==> src/rtl/ofdm_fft_pkg.sv <==
// ofdm_fft_pkg: shared widths, FSM states and fixed-point constants for the FFT/IFFT datapath
package ofdm_fft_pkg;
  typedef enum logic [1:0] {IDLE, LOAD, CALC, DRAIN} state_t;
  localparam int FLT_BIT_DEF = 6;
  localparam int ONE = 1 << FLT_BIT_DEF;
  function automatic int dw_f(int s, int i, int f);
    return s + i + f;
  endfunction
  function automatic int ow_f(int s, int i, int f);
    return dw_f(s, i, f) + 2;
  endfunction
endpackage

==> src/rtl/ibf4_comb.sv <==
// ibf4_comb: combinational radix-4 inverse butterfly; xr/xi = x1..x4 (DW), yr/yi = y1..y4 (OW), optional >>>2 when SCALE=1
module ibf4_comb
  import ofdm_fft_pkg::*;
#(
  parameter int DW = 13,
  parameter int OW = 15,
  parameter int SCALE = 0
) (
  input  logic signed [DW-1:0] xr [4],
  input  logic signed [DW-1:0] xi [4],
  output logic signed [OW-1:0] yr [4],
  output logic signed [OW-1:0] yi [4]
);
  logic signed [OW-1:0] a [4];
  logic signed [OW-1:0] b [4];
  logic signed [OW-1:0] sr [4];
  logic signed [OW-1:0] si [4];
  assign sr[0] = a[0] + a[1] + a[2] + a[3];
  assign si[0] = b[0] + b[1] + b[2] + b[3];
  assign sr[1] = a[0] - b[1] - a[2] + b[3];
  assign si[1] = b[0] + a[1] - b[2] - a[3];
  assign sr[2] = a[0] - a[1] + a[2] - a[3];
  assign si[2] = b[0] - b[1] + b[2] - b[3];
  assign sr[3] = a[0] + b[1] - a[2] - b[3];
  assign si[3] = b[0] - a[1] - b[2] + a[3];
  genvar g;
  for (g = 0; g < 4; g++) begin : g_lane
    assign a[g] = OW'(xr[g]);
    assign b[g] = OW'(xi[g]);
    assign yr[g] = (SCALE != 0) ? sr[g] >>> 2 : sr[g];
    assign yi[g] = (SCALE != 0) ? si[g] >>> 2 : si[g];
  end
endmodule

==> src/rtl/ibf4_stream.sv <==
// ibf4_stream: streaming radix-4 IDFT; in_valid/in_ready/in_sof/in_re/in_im collect x1..x4, out_valid/out_ready/out_re/out_im/out_idx/out_last emit y1..y4
module ibf4_stream
  import ofdm_fft_pkg::*;
#(
  parameter int SIGN_BIT = 1,
  parameter int INT_BIT = 6,
  parameter int FLT_BIT = 6,
  parameter int SCALE = 0,
  localparam int DW = dw_f(SIGN_BIT, INT_BIT, FLT_BIT),
  localparam int OW = ow_f(SIGN_BIT, INT_BIT, FLT_BIT)
) (
  input  logic                 clk,
  input  logic                 rst,
  input  logic                 in_valid,
  output logic                 in_ready,
  input  logic                 in_sof,
  input  logic signed [DW-1:0] in_re,
  input  logic signed [DW-1:0] in_im,
  output logic                 out_valid,
  input  logic                 out_ready,
  output logic signed [OW-1:0] out_re,
  output logic signed [OW-1:0] out_im,
  output logic [1:0]           out_idx,
  output logic                 out_last
);
  state_t state, nxt;
  logic [1:0] in_cnt, out_cnt, widx;
  logic in_acc, out_acc;
  logic signed [DW-1:0] xr [4];
  logic signed [DW-1:0] xi [4];
  logic signed [OW-1:0] yr [4];
  logic signed [OW-1:0] yi [4];
  logic signed [OW-1:0] rr [4];
  logic signed [OW-1:0] ri [4];
  assign in_acc = in_valid && in_ready;
  assign out_acc = out_valid && out_ready;
  // an accepted sof always restarts the frame at x1, dropping any partial frame
  assign widx = in_sof ? 2'd0 : in_cnt;
  ibf4_comb #(.DW(DW), .OW(OW), .SCALE(SCALE)) u_comb (
    .xr(xr),
    .xi(xi),
    .yr(yr),
    .yi(yi)
  );
  always_ff @(posedge clk or posedge rst) begin
    if (rst) state <= IDLE;
    else state <= nxt;
  end
  always_comb begin
    nxt = state == IDLE ? LOAD :
          state == LOAD ? ((in_acc && !in_sof && in_cnt == 2'd3) ? CALC : LOAD) :
          state == CALC ? DRAIN :
          ((out_acc && out_cnt == 2'd3) ? LOAD : DRAIN);
  end
  always_comb begin
    in_ready = state == LOAD;
    out_valid = state == DRAIN;
    out_re = rr[out_cnt];
    out_im = ri[out_cnt];
    out_idx = out_cnt;
    out_last = out_valid && out_cnt == 2'd3;
  end
  always_ff @(posedge clk or posedge rst) begin
    if (rst) begin
      in_cnt <= '0;
      out_cnt <= '0;
      xr <= '{default: '0};
      xi <= '{default: '0};
      rr <= '{default: '0};
      ri <= '{default: '0};
    end else begin
      if (in_acc) begin
        xr[widx] <= in_re;
        xi[widx] <= in_im;
        in_cnt <= widx + 2'd1;
      end
      if (state == CALC) begin
        rr <= yr;
        ri <= yi;
      end
      if (out_acc) out_cnt <= out_cnt + 2'd1;
    end
  end
endmodule
==> config.mk <==
export PLATFORM = asap7
export DESIGN_NAME = ibf4_stream
export DESIGN_NICKNAME = d
export VERILOG_FILES = /design/src/rtl/ofdm_fft_pkg.sv /design/src/rtl/ibf4_comb.sv /design/src/rtl/ibf4_stream.sv
export SDC_FILE = /design/constraint.sdc
export NUM_CORES = 1
export LEC_CHECK = 0
export BUFFER_PORTS_ARGS = -buffer_cell BUFx2_ASAP7_75t_R
export CAP_MARGIN = 15
export CELL_PAD_IN_SITES_DETAIL_PLACEMENT = 0
export CELL_PAD_IN_SITES_GLOBAL_PLACEMENT = 1
export CORE_ASPECT_RATIO = 1.2
export CORE_MARGIN = 2
export CORE_UTILIZATION = 40
export CORNER = WC
export CTS_BUF_LIST = BUFx4_ASAP7_75t_R BUFx8_ASAP7_75t_R
export DETAILED_ROUTE_END_ITERATION = 10
export PLACE_DENSITY_LB_ADDON = 0.1
export SLEW_MARGIN = 0
export SYNTH_ARGS = -nofsm -noshare
export SYNTH_HDL_FRONTEND = slang
export SYNTH_SLANG_ARGS = --single-unit
==> constraint.sdc <==
# times in ps, capacitances in fF
create_clock -name clk -period 1440 [get_ports clk]
set_input_delay 144 -clock clk [delete_from_list [all_inputs] [get_ports clk]]
set_output_delay 144 -clock clk [all_outputs]
set_load 5 [all_outputs]
# After elaboration in Yosys (flattened, before gate mapping)

Cells that the tools add are included.
Widths: inputs -> output; s select.

Add/sub/neg operators: 26
Multiply operators: 0
Div/mod/pow operators: 0
$lt $le $gt $ge: 3
Equality and inequality tests: 5
Shift-type cells: 0
Muxes and demuxes: 16
Bitwise operators: 2
Reductions and logical operators: 9

Operators by type and width:

| kind                | number |
|---|---|
| $bwmux 52           | 2 |
| $add 14x13->15      | 4 |
| $add 15x13->15      | 4 |
| $bmux 15 s2         | 2 |
| $mux 15             | 4 |
| $sub 14x13->15      | 4 |
| $sub 15x13->15      | 4 |
| $add 13x13->14      | 4 |
| $sub 13x13->14      | 4 |
| $demux 13 s2        | 1 |
| $mux 13             | 1 |
| $mux 2              | 6 |
| $eq 2x2->1 const B  | 4 |
| $logic_and 1x1->1   | 7 |
| $ge 3x3->1 const B  | 2 |
| $not 2->3           | 2 |
| $add 2x1->2 const B | 2 |
| $lt 3x1->1 const B  | 1 |
| $eq 2x1->1 const B  | 1 |
| $logic_not 2->1     | 1 |
| $logic_not 1->1     | 1 |

Register bits: 230
Latch bits: 0
RAM bits: 0
Memory bits (read-only): 0
Input bits: 31
Output and inout port bits: 35
Word-level logic and storage cells: 80
Memories kept: 0

# Logic depth before layout (Yosys ltp)

Gate-level depths: netlist (run 1).

Depth after elaboration: 7
Mapped depth: 14
Gate-level depth less buffers: 12

# Modules after synthesis

A second synthesis (run 1) with hierarchy kept.

Cells, all modules: 2284
Area, all modules: 303.016 µm²

By module, submodules not included:

| module      | instances | cells each | area each (µm²) | seq. area each (µm²) |
|---|---|---|---|---|
| ibf4_stream | 1         | 1072       | 160.424         | 87.188 |
| ibf4_comb   | 1         | 1212       | 142.592         | 0.000 |

# Worst setup path after synthesis (run 1)

Ideal clock, no wire load.

Kind: reg2reg
Start point: reg xi[26] (netlist name)
End point: reg rr[44] (netlist name)
Library setup time: 11.2 ps
Data arrival time: 868.0 ps
Data required time: 1428.8 ps
Slack: 560.8 ps
Cell stages (with the launch flop): 15
Path buffers: 2
Clock period less this slack: 879.2 ps
Cells stage by stage: DFFASRHQNx1 -> INVx1 -> FAx1 -> FAx1 -> OR2x2 -> BUFx2 -> FAx1 -> INVx1 -> AO221x1 -> AO21x1 -> AO221x1 -> AO31x2 -> OR4x1 -> OA211x2 -> BUFx2

Cells in the longest elaborated chain, start to end: 3

Ends and longest elaborated chain:

| what                             | RTL line          | RTL |
|---|---|---|
| start: declaration               | ibf4_stream.sv:30 | `logic signed [DW-1:0] xi [4];` |
| start signal: indexed assignment | ibf4_stream.sv:74 | `xi[widx] <= in_im;` |
| $sub 13x13->14                   | ibf4_comb.sv:20   | `assign sr[1] = a[0] - b[1] - a[2] + b[3];` |
| $sub 14x13->15                   | ibf4_comb.sv:20   |  |
| $add 15x13->15                   | ibf4_comb.sv:20   |  |
| end signal: assignment           | ibf4_stream.sv:78 | `rr <= yr;` |
| end: declaration                 | ibf4_stream.sv:33 | `logic signed [OW-1:0] rr [4];` |

No other way between the ends.
A chain may end at the register's enable or synchronous reset.

# Worst setup path after layout (run 1)

Start point: reg xi[15] (netlist name)
End point: reg ri[58] (netlist name)

Cells in the longest elaborated chain, start to end: 2

Ends and longest elaborated chain:

| what                   | RTL line          | RTL |
|---|---|---|
| $add 14x13->15         | ibf4_comb.sv:19   | `assign si[0] = b[0] + b[1] + b[2] + b[3];` |
| $add 15x13->15         | ibf4_comb.sv:19   |  |
| end signal: assignment | ibf4_stream.sv:79 | `ri <= yi;` |
| end: declaration       | ibf4_stream.sv:34 | `logic signed [OW-1:0] ri [4];` |

No other way between the ends.

==> metrics, run 1 <==
largest net degree at the start of global routing 75; Fill cells 3877; RSZ-0062 raised after global routing false; share of cells above drive strength 1 37.2%; initial DRC count 548; nets 2711; crit path max fanout 4; Clock Latency Late Sink 127 ps; input/output buffers 65; Total GRT Usage 9.05%; CTS tree done; FP Rows 110; CP required 1554 ps; vias in the first global route 18120; Die Area 987 µm²; global routing usage on M4 1.83%; critical path capture point type register; CTS max path bufs 3; Vias 20489; M2 Track Usage GR 24.4%; post-synthesis area per instance 0.135 µm²; maximum clock rate 1060 MHz; CTS Root Cell BUFx8; Seq cells post-synth 226; IO Pins 66; fin cells 2725; first-pass GRT wire length 11.1 mm; setup TNS 0 ps; Max Slew Vio Count 0; placed insts 2671; status finished, final reports clean; DR pass1 iterations 4; Routed Antenna Nets 0; Final Skew 8.73 ps; M3 wire length 3.49 mm; wl on M2 3.31 mm; n_diodes 0; clk sinks 226; Rel. slew slack 13.1%; CP Launch Type register; WL final 7.52 mm; starting utilization of the core area 40.5%; GRT busiest layer M2; CTS Buf Count 30; Final setup viols 0; Post-Synthesis Cells 2229; final period utilization 65.2%; Crit Reg-Reg Startpoint xi[15]$_DFFE_PP0P_; Die Wd 29.0 µm; synth warn 1; DRC errors left 0; Storage cell area 85.7 µm²; layout overhead on the synthesized area 8.06%; depth of the CTS H-tree 1; CORE AREA 741 µm²; Clock transition at path regs 22 ps; post-synthesis sequential area ratio 28.5%; total grt overflow 0; Worst Max-Slew Pin Slew 278 ps; Final Hold Viols 0; drt via density 7.52; worst hold start in_sof; Routed WL per cell 2.76 µm; CTS Hold Buffers Added 0; CTS resizes 0; Multi-input gate area 194 µm²; Cell Area, Synth 300 µm²; Critical Path Start xi[15]$_DFFE_PP0P_; Die Ht 34.0 µm; Worst Hold Class in -> reg; post-CTS setup buffers 0; Crit Path Category reg -> reg; Arr. time, crit path 1053 ps; Max Cap Viol 0; routed wl M4 633 µm; grt M3 use 17.1%; Yosys cell types 38; Final min period 939 ps; DPL Wire Length 6.01 mm; routability cong. 0.592
[Yosys cell counts]
library cell	n	share of area, %
INVx1	313	4.6
NAND2x1	231	6.7
OA21x2	227	7.7
DFFASRHQNx1	226	29
FAx1	197	13
AO21x1	144	4.2
XNOR2x2	120	6.4
OR2x2	112	3.3
XOR2x2	94	5.0
BUFx2	89	2.2
MAJx2	80	3.5
OA211x2	64	2.5
AND2x2	62	1.8
OAI21x1	45	1.7
OR3x1	41	1.2
NOR2x1	36	1.0
AND3x1	31	0.90
OR4x1	30	1.0
AOI21x1	16	0.62
OA31x2	9	0.66
AO221x1	8	0.39
OA22x2	8	0.39
AND4x1	7	0.24
OAI22x1	6	0.29
AO31x2	5	0.39
AOI22x1	4	0.19
AND5x1	3	0.12
AO22x1	3	0.13
AO32x1	3	0.12
AOI221x1	3	0.20
AO211x2	2	0.16
BUFx3	2	0.058
INVx2	2	0.039
NAND3x1	2	0.11
AND5x2	1	0.097
AOI211x1	1	0.058
OA33x2	1	0.049
TIEHIx1	1	0.015
[cell type report]
type | instances | area share, %
Timing Repair Buffer | 88 | 2.11
Multi-Input combinational cell | 1596 | 59.8
Tie cell | 226 | 3.05
Sequential cell | 226 | 26.4
Clock inverter | 8 | 0.153
Clock buffer | 46 | 2.21
Tap cell | 220 | 1.98
Inverter | 315 | 4.28
[critical path: stages (launching register included)]
cell	delay (ps)
DFFASRHQNx1	128
INVx1	60
FAx1	96
INVx1	52
FAx1	143
FAx1	82
INVx1	30
MAJx2	48
MAJx2	54
OA211x2	52
OR4x1	73
OR4x1	63
AND5x2	44
[cells by family (layout without fill, tap and decap cells)]
group / Yosys count / after routing / share of synthesized area (%)
compound gates: 549 / 549 / 19.8
xor+xnor: 214 / 214 / 11.4
fa+ha+maj: 277 / 277 / 16.9
buf+inv: 406 / 457 / 6.82
flops: 226 / 226 / 28.5
other cells: 1 / 226 / 0.0146
simple gates: 556 / 556 / 16.5
[placed cells by master (no fill, tap or decap), types with 3 or more instances in the layout]
| cell | instances |
|---|---|
| AND2x2 | 62 |
| AND3x1 | 31 |
| AND4x1 | 7 |
| AND5x1 | 3 |
| AO21x1 | 144 |
| AO221x1 | 8 |
| AO22x1 | 3 |
| AO31x2 | 5 |
| AO32x1 | 3 |
| AOI21x1 | 16 |
| AOI221x1 | 3 |
| AOI22x1 | 4 |
| BUFx2 | 76 |
| BUFx3 | 3 |
| BUFx4 | 12 |
| BUFx5 | 9 |
| BUFx8 | 34 |
| DFFASRHQNx1 | 226 |
| FAx1 | 197 |
| INVx1 | 310 |
| INVx2 | 10 |
| MAJx2 | 80 |
| NAND2x1 | 231 |
| NOR2x1 | 36 |
| OA211x2 | 64 |
| OA21x2 | 227 |
| OA22x2 | 8 |
| OA31x2 | 9 |
| OAI21x1 | 45 |
| OAI22x1 | 6 |
| OR2x2 | 112 |
| OR3x1 | 41 |
| OR4x1 | 30 |
| TIEHIx1 | 226 |
| XNOR2x2 | 120 |
| XOR2x2 | 94 |
[through the flow]
stage	instance area [µm²]	hold slack, ps	setup slack (ps)	util, %
3_5_place_dp	317	84.1	502	42.8
5_1_grt	324	26.9	450	43.8
4_1_cts	324	27.0	496	43.8
2_1_floorplan	310	79.8	201	-
3_3_place_gp	317	83.4	512	42.8
6_report	324	36.3	501	43.8
[worst paths after layout]
check	end	slack, ps	cells after the start
setup / recovery	ri[58]$_DFFE_PP0P_	501	12
setup reg to reg	ri[58]$_DFFE_PP0P_	501	12
hold reg to reg	rr[16]$_DFFE_PP0P_	83	1
max in group asynchronous	xi[38]$_DFFE_PP0P_	999	4
hold / removal	in_cnt[1]$_DFFE_PP0P_	36	2
min in group asynchronous	rr[16]$_DFFE_PP0P_	46	2
[state kept, by name (all words and copies together), names as in the netlist]
name     flops
ri          58
xr          52
out_idx      2
in_cnt       2
xi          52
rr          58
state        2
[routing by layer]
metal	share of wire, %	up-vias
M1	-	7085
M7	0	-
M3	46	1008
M2	44	12319
M4	8.4	75
M5	1.2	2
M6	0.027	0
Power of run 1 is not shown: default switching activity piles up to over one toggle a cycle in this logic, so the estimate is an artifact.
==> run 2: changes to the inputs <==
==> constraint.sdc (replaced) <==
# times in ps, capacitances in fF
create_clock -name clk -period 780 [get_ports clk]
set_input_delay 78 -clock clk [delete_from_list [all_inputs] [get_ports clk]]
set_output_delay 78 -clock clk [all_outputs]
set_load 5 [all_outputs]
==> metrics, run 2 (synthesis results as in run 1) <==
drt via density 7.14; Worst Max-Slew Pin Slew 263 ps; Routed Antenna Nets 0; vias in the first global route 19504; crit path max fanout 3; Die Ht 34.0 µm; DPL Wire Length 6.42 mm; WL final 7.96 mm; CORE AREA 741 µm²; CTS max path bufs 3; Final Hold Viols 0; share of cells above drive strength 1 45.2%; Arr. time, crit path 906 ps; Final WS setup -4.52 ps; DRC errors left 0; CP Launch Type register; Worst Hold Class in -> async; layout overhead on the synthesized area 17.0%; FF-to-FF End ri[58]$_DFFE_PP0P_; most common cell after layout, fill and taps aside BUFx2; FP Rows 110; RSZ-0062 raised after global routing true; CTS tree done; failing checks negative setup slack; commonest cells after routing, fill and taps aside BUFx2, INVx1, NAND2x1; IO Pins 66; DR pass1 iterations 4; Routed WL per cell 2.60 µm; Total GRT Usage 9.58%; Die Area 987 µm²; Clock Latency Late Sink 129 ps; final period utilization 101%; first-pass GRT wire length 11.7 mm; depth of the CTS H-tree 1; worst-path cell chain INVx2 > FAx1 > INVx1 > FAx1 > BUFx2 > XOR2x2 > NAND2x1 > OR2x2 > OA211x2 > OR4x1 > OR4x1 > AND5x2; Max Cap Viol 0; critical path capture point type register; Final Skew 11.1 ps; n_diodes 0; r2r setup slk -5 ps; largest net degree at the start of global routing 91; initial DRC count 563; CTS Root Cell BUFx8; input/output buffers 65; Final min period 785 ps; max incr delay on CP 105 ps; Max Slew Vio Count 0; worst reg-to-reg path cell count 12; Vias 21845; Core Util, Final 47.4%; CP required 901 ps; Clock transition at path regs 22 ps; Rel. slew slack 17.7%; CTS Buf Count 30; routability cong. 0.590; maximum clock rate 1270 MHz; slowest CP cell FAx1; Crit Reg-Reg Startpoint xi[20]$_DFFE_PP0P_; status complete, but fails checks; starting utilization of the core area 40.5%; Crit Path Category reg -> reg; nets 3044; Final setup viols 1; total grt overflow 0; largest registers ri (58), rr (58); Die Wd 29.0 µm; clk sinks 226
-- run 2: cell count changes in the layout (fill, tap and decap cells not counted), moves of 2 or more --
cell / change
BUFx3: +77
BUFx4: -2
BUFx5: -6
BUFx6f: +10
BUFx2: +252
INVx2: +14
BUFx8: +5
INVx1: -17
-- run 2: stage by stage --
stage                     area [µm²]  setup slack [ps]  TNS, ps  std cells  hold WS, ps
after CTS                        346             -14.9    -28.3       3000         1.96
after detailed placement         331             -74.6    -1042       2860         84.7
after global placement           331             -74.6     -854       2860         83.0
after global routing             351             -24.4     -120       3058         5.45
after floorplan                  310             -67.7     -357       2454         69.0
final                            351             -4.52    -4.52       3058         14.4
-- run 2: layer usage --
| metal | vias up | wire length [µm] | part of all wire, % | global-route usage (%) |
|---|---|---|---|---|
| M7 | - | 0 | 0 | 0 |
| M5 | 0 | 91 | 1.1 | 0.984 |
| M2 | 12865 | 3410 | 43 | 25.4 |
| M3 | 1150 | 3710 | 47 | 18.4 |
| M1 | 7752 | - | - | - |
| M4 | 78 | 749 | 9.4 | 2.05 |
| M6 | 0 | 0 | 0 | 0 |
-- run 2: critical path: cells and delay by family, from the launching register on --
kind | cells | cell delay [ps]
AOI/OAI and AO/OA | 1 | 55
xor gates and xnor gates | 1 | 55
adders and majority gates | 2 | 201
buffers and inverters | 3 | 124
DFF | 1 | 102
and+or+nand+nor | 5 | 239
-- run 2: final cells by class --
type | instances | area, µm²
Clock buffer | 49 | 7.84
Clock inverter | 5 | 0.335
Fill cell | 3986 | 390
Inverter | 315 | 14.2
Multi-Input combinational cell | 1596 | 194
Sequential cell | 226 | 85.7
Tap cell | 220 | 6.42
Tie cell | 226 | 9.89
Timing Repair Buffer | 421 | 32.7
-- run 2: how the worst max path moves through the flow --
stage,from,to,slack (ps),depth (start not counted)
4_1_cts,xi[26]$_DFFE_PP0P_,rr[12]$_DFFE_PP0P_,-15,13
3_5_place_dp,xi[13]$_DFFE_PP0P_,ri[14]$_DFFE_PP0P_,-75,11
5_1_grt,xi[14]$_DFFE_PP0P_,ri[58]$_DFFE_PP0P_,-24,12
3_3_place_gp,xr[26]$_DFFE_PP0P_,ri[14]$_DFFE_PP0P_,-75,12
2_1_floorplan,xi[26]$_DFFE_PP0P_,rr[44]$_DFFE_PP0P_,-68,14
6_report,xi[20]$_DFFE_PP0P_,ri[58]$_DFFE_PP0P_,-5,12
-- run 2: timing repair --
action | 4_1_cts | 5_1_grt
setup buffers | 58 | 57
endpoints found under the setup margin | 43 | 44
hold buffers | 29 | 1
hold endpoints to repair | 118 | 1
gates cloned | 0 | 0
gates resized for setup | 4 | 14
pin swaps | 42 | 48
Power of run 2 is left out for the same reason.
==> run 3: changes to the inputs <==
--- a/config.mk
+++ b/config.mk
@@ -13,7 +13,7 @@
 export CORE_MARGIN = 2
 export CORE_UTILIZATION = 40
 export CORNER = WC
-export CTS_BUF_LIST = BUFx4_ASAP7_75t_R BUFx8_ASAP7_75t_R
+export CTS_BUF_LIST = BUFx2_ASAP7_75t_R
 export DETAILED_ROUTE_END_ITERATION = 10
 export PLACE_DENSITY_LB_ADDON = 0.1
 export SLEW_MARGIN = 0
==> metrics, run 3 (synthesis results as in run 1) <==
status complete, but fails checks; failing checks negative setup slack; DP Area 331 µm²; Routed Antenna Nets 0; starting utilization of the core area 40.5%; first-pass GRT wire length 12.0 mm; pre-CTS setup slack -74.6 ps; Clock transition at path regs 39 ps; wl on M2 3.40 mm; global routing usage on M4 2.17%; RSZ-0062 raised after global routing true; routed wl M4 791 µm; largest net degree at the start of global routing 91; vias in the first global route 20085; CTS max path bufs 3; CP required 934 ps; CTS Root Cell BUFx2; setup TNS -27.5 ps; Die Wd 29.0 µm; Die Ht 34.0 µm; Routed WL per cell 2.53 µm; Final Hold Viols 0; most common cell after layout, fill and taps aside BUFx2; Worst Hold Class in -> async; Die Area 987 µm²; grt M3 use 18.7%; DR pass1 iterations 4; CP Launch Type register; DRC errors left 0; Clock Latency Late Sink 166 ps; Rel. slew slack 19.5%; CTS tree done; Fill cells 4054; Crit Path Category reg -> reg; routability cong. 0.590; share of cells above drive strength 1 47.8%; drt via density 7.04; DPL Wire Length 6.42 mm; Design Area, Final 357 µm²; Final min period 796 ps; Final setup viols 2; CORE AREA 741 µm²; maximum clock rate 1260 MHz; Core Util, Final 48.2%; CTS Buf Count 44; Vias 22497; clk sinks 226; WL final 8.08 mm; M2 Track Usage GR 25.8%; crit path max fanout 3; largest registers ri (58), rr (58); Final Skew 17.4 ps; Total GRT Usage 9.80%; GRT busiest layer M2; layout overhead on the synthesized area 18.9%; depth of the CTS H-tree 2; input/output buffers 65; commonest cells after routing, fill and taps aside BUFx2, INVx1, NAND2x1; Final WS setup -16.1 ps; initial DRC count 536; Worst Max-Slew Pin Slew 258 ps; critical path capture point type register; Max Cap Viol 0; final period utilization 102%; FP Rows 110; M3 wire length 3.76 mm; total grt overflow 0; n_diodes 0; IO Pins 66; nets 3167; Max Slew Vio Count 0; Arr. time, crit path 950 ps
==> run 3: worst max-delay path, stage by stage (launching register included) <==
cell	delay, ps
DFFASRHQNx1	107
INVx2	25
FAx1	95
INVx1	51
FAx1	110
BUFx3	46
XOR2x2	53
NAND2x1	21
OR2x2	38
OA211x2	55
OR4x1	73
OR4x1	64
AND5x2	44
==> run 3: layer usage <==
metal	part of all wire, %	vias to the layer above
M7	0	-
M6	0	0
M5	1.4	0
M4	9.8	95
M3	47	1183
M2	42	13207
M1	-	8012
==> run 3: area by class of cell <==
| class | count | area, µm² | share of cell area (%) |
|---|---|---|---|
| tap | 220 | 6.42 | 1.80 |
| sequential | 226 | 85.7 | 24.0 |
| timing repair buffer | 530 | 40.9 | 11.5 |
| clock inverter | 13 | 0.758 | 0.212 |
| tie | 226 | 9.89 | 2.77 |
| clock buffer | 68 | 4.96 | 1.39 |
| inverter | 315 | 14.2 | 3.97 |
| multi-input combinational | 1596 | 194 | 54.4 |
==> run 3: worst paths after layout <==
path,depth (start not counted),slack [ps],end,startpoint
setup / recovery,12,-16,ri[58]$_DFFE_PP0P_,xi[20]$_DFFE_PP0P_
hold / removal,5,26,ri[36]$_DFFE_PP0P_,rst
setup reg to reg,12,-16,ri[58]$_DFFE_PP0P_,xi[20]$_DFFE_PP0P_
hold reg to reg,1,84,rr[16]$_DFFE_PP0P_,rr[16]$_DFFE_PP0P_
max in group asynchronous,6,535,xr[36]$_DFFE_PP0P_,rst
min in group clk,5,28,xr[33]$_DFFE_PP0P_,in_re[7]
==> run 3: stage by stage <==
step | hold WS, ps | instances
after CTS | 5.66 | 3128
final | 25.9 | 3194
after floorplan | 69.0 | 2454
after detailed placement | 84.7 | 2860
after global placement | 83.0 | 2860
after global routing | 0.417 | 3194
==> run 3: repair_timing <==
action,CTS,global route
setup buffers,74,60
pin swaps,53,68
endpoints found under the setup margin,49,44
resized for setup,5,18
hold endpoints to repair,177,8
hold buffers,114,6
Power of run 3 is left out for the same reason.
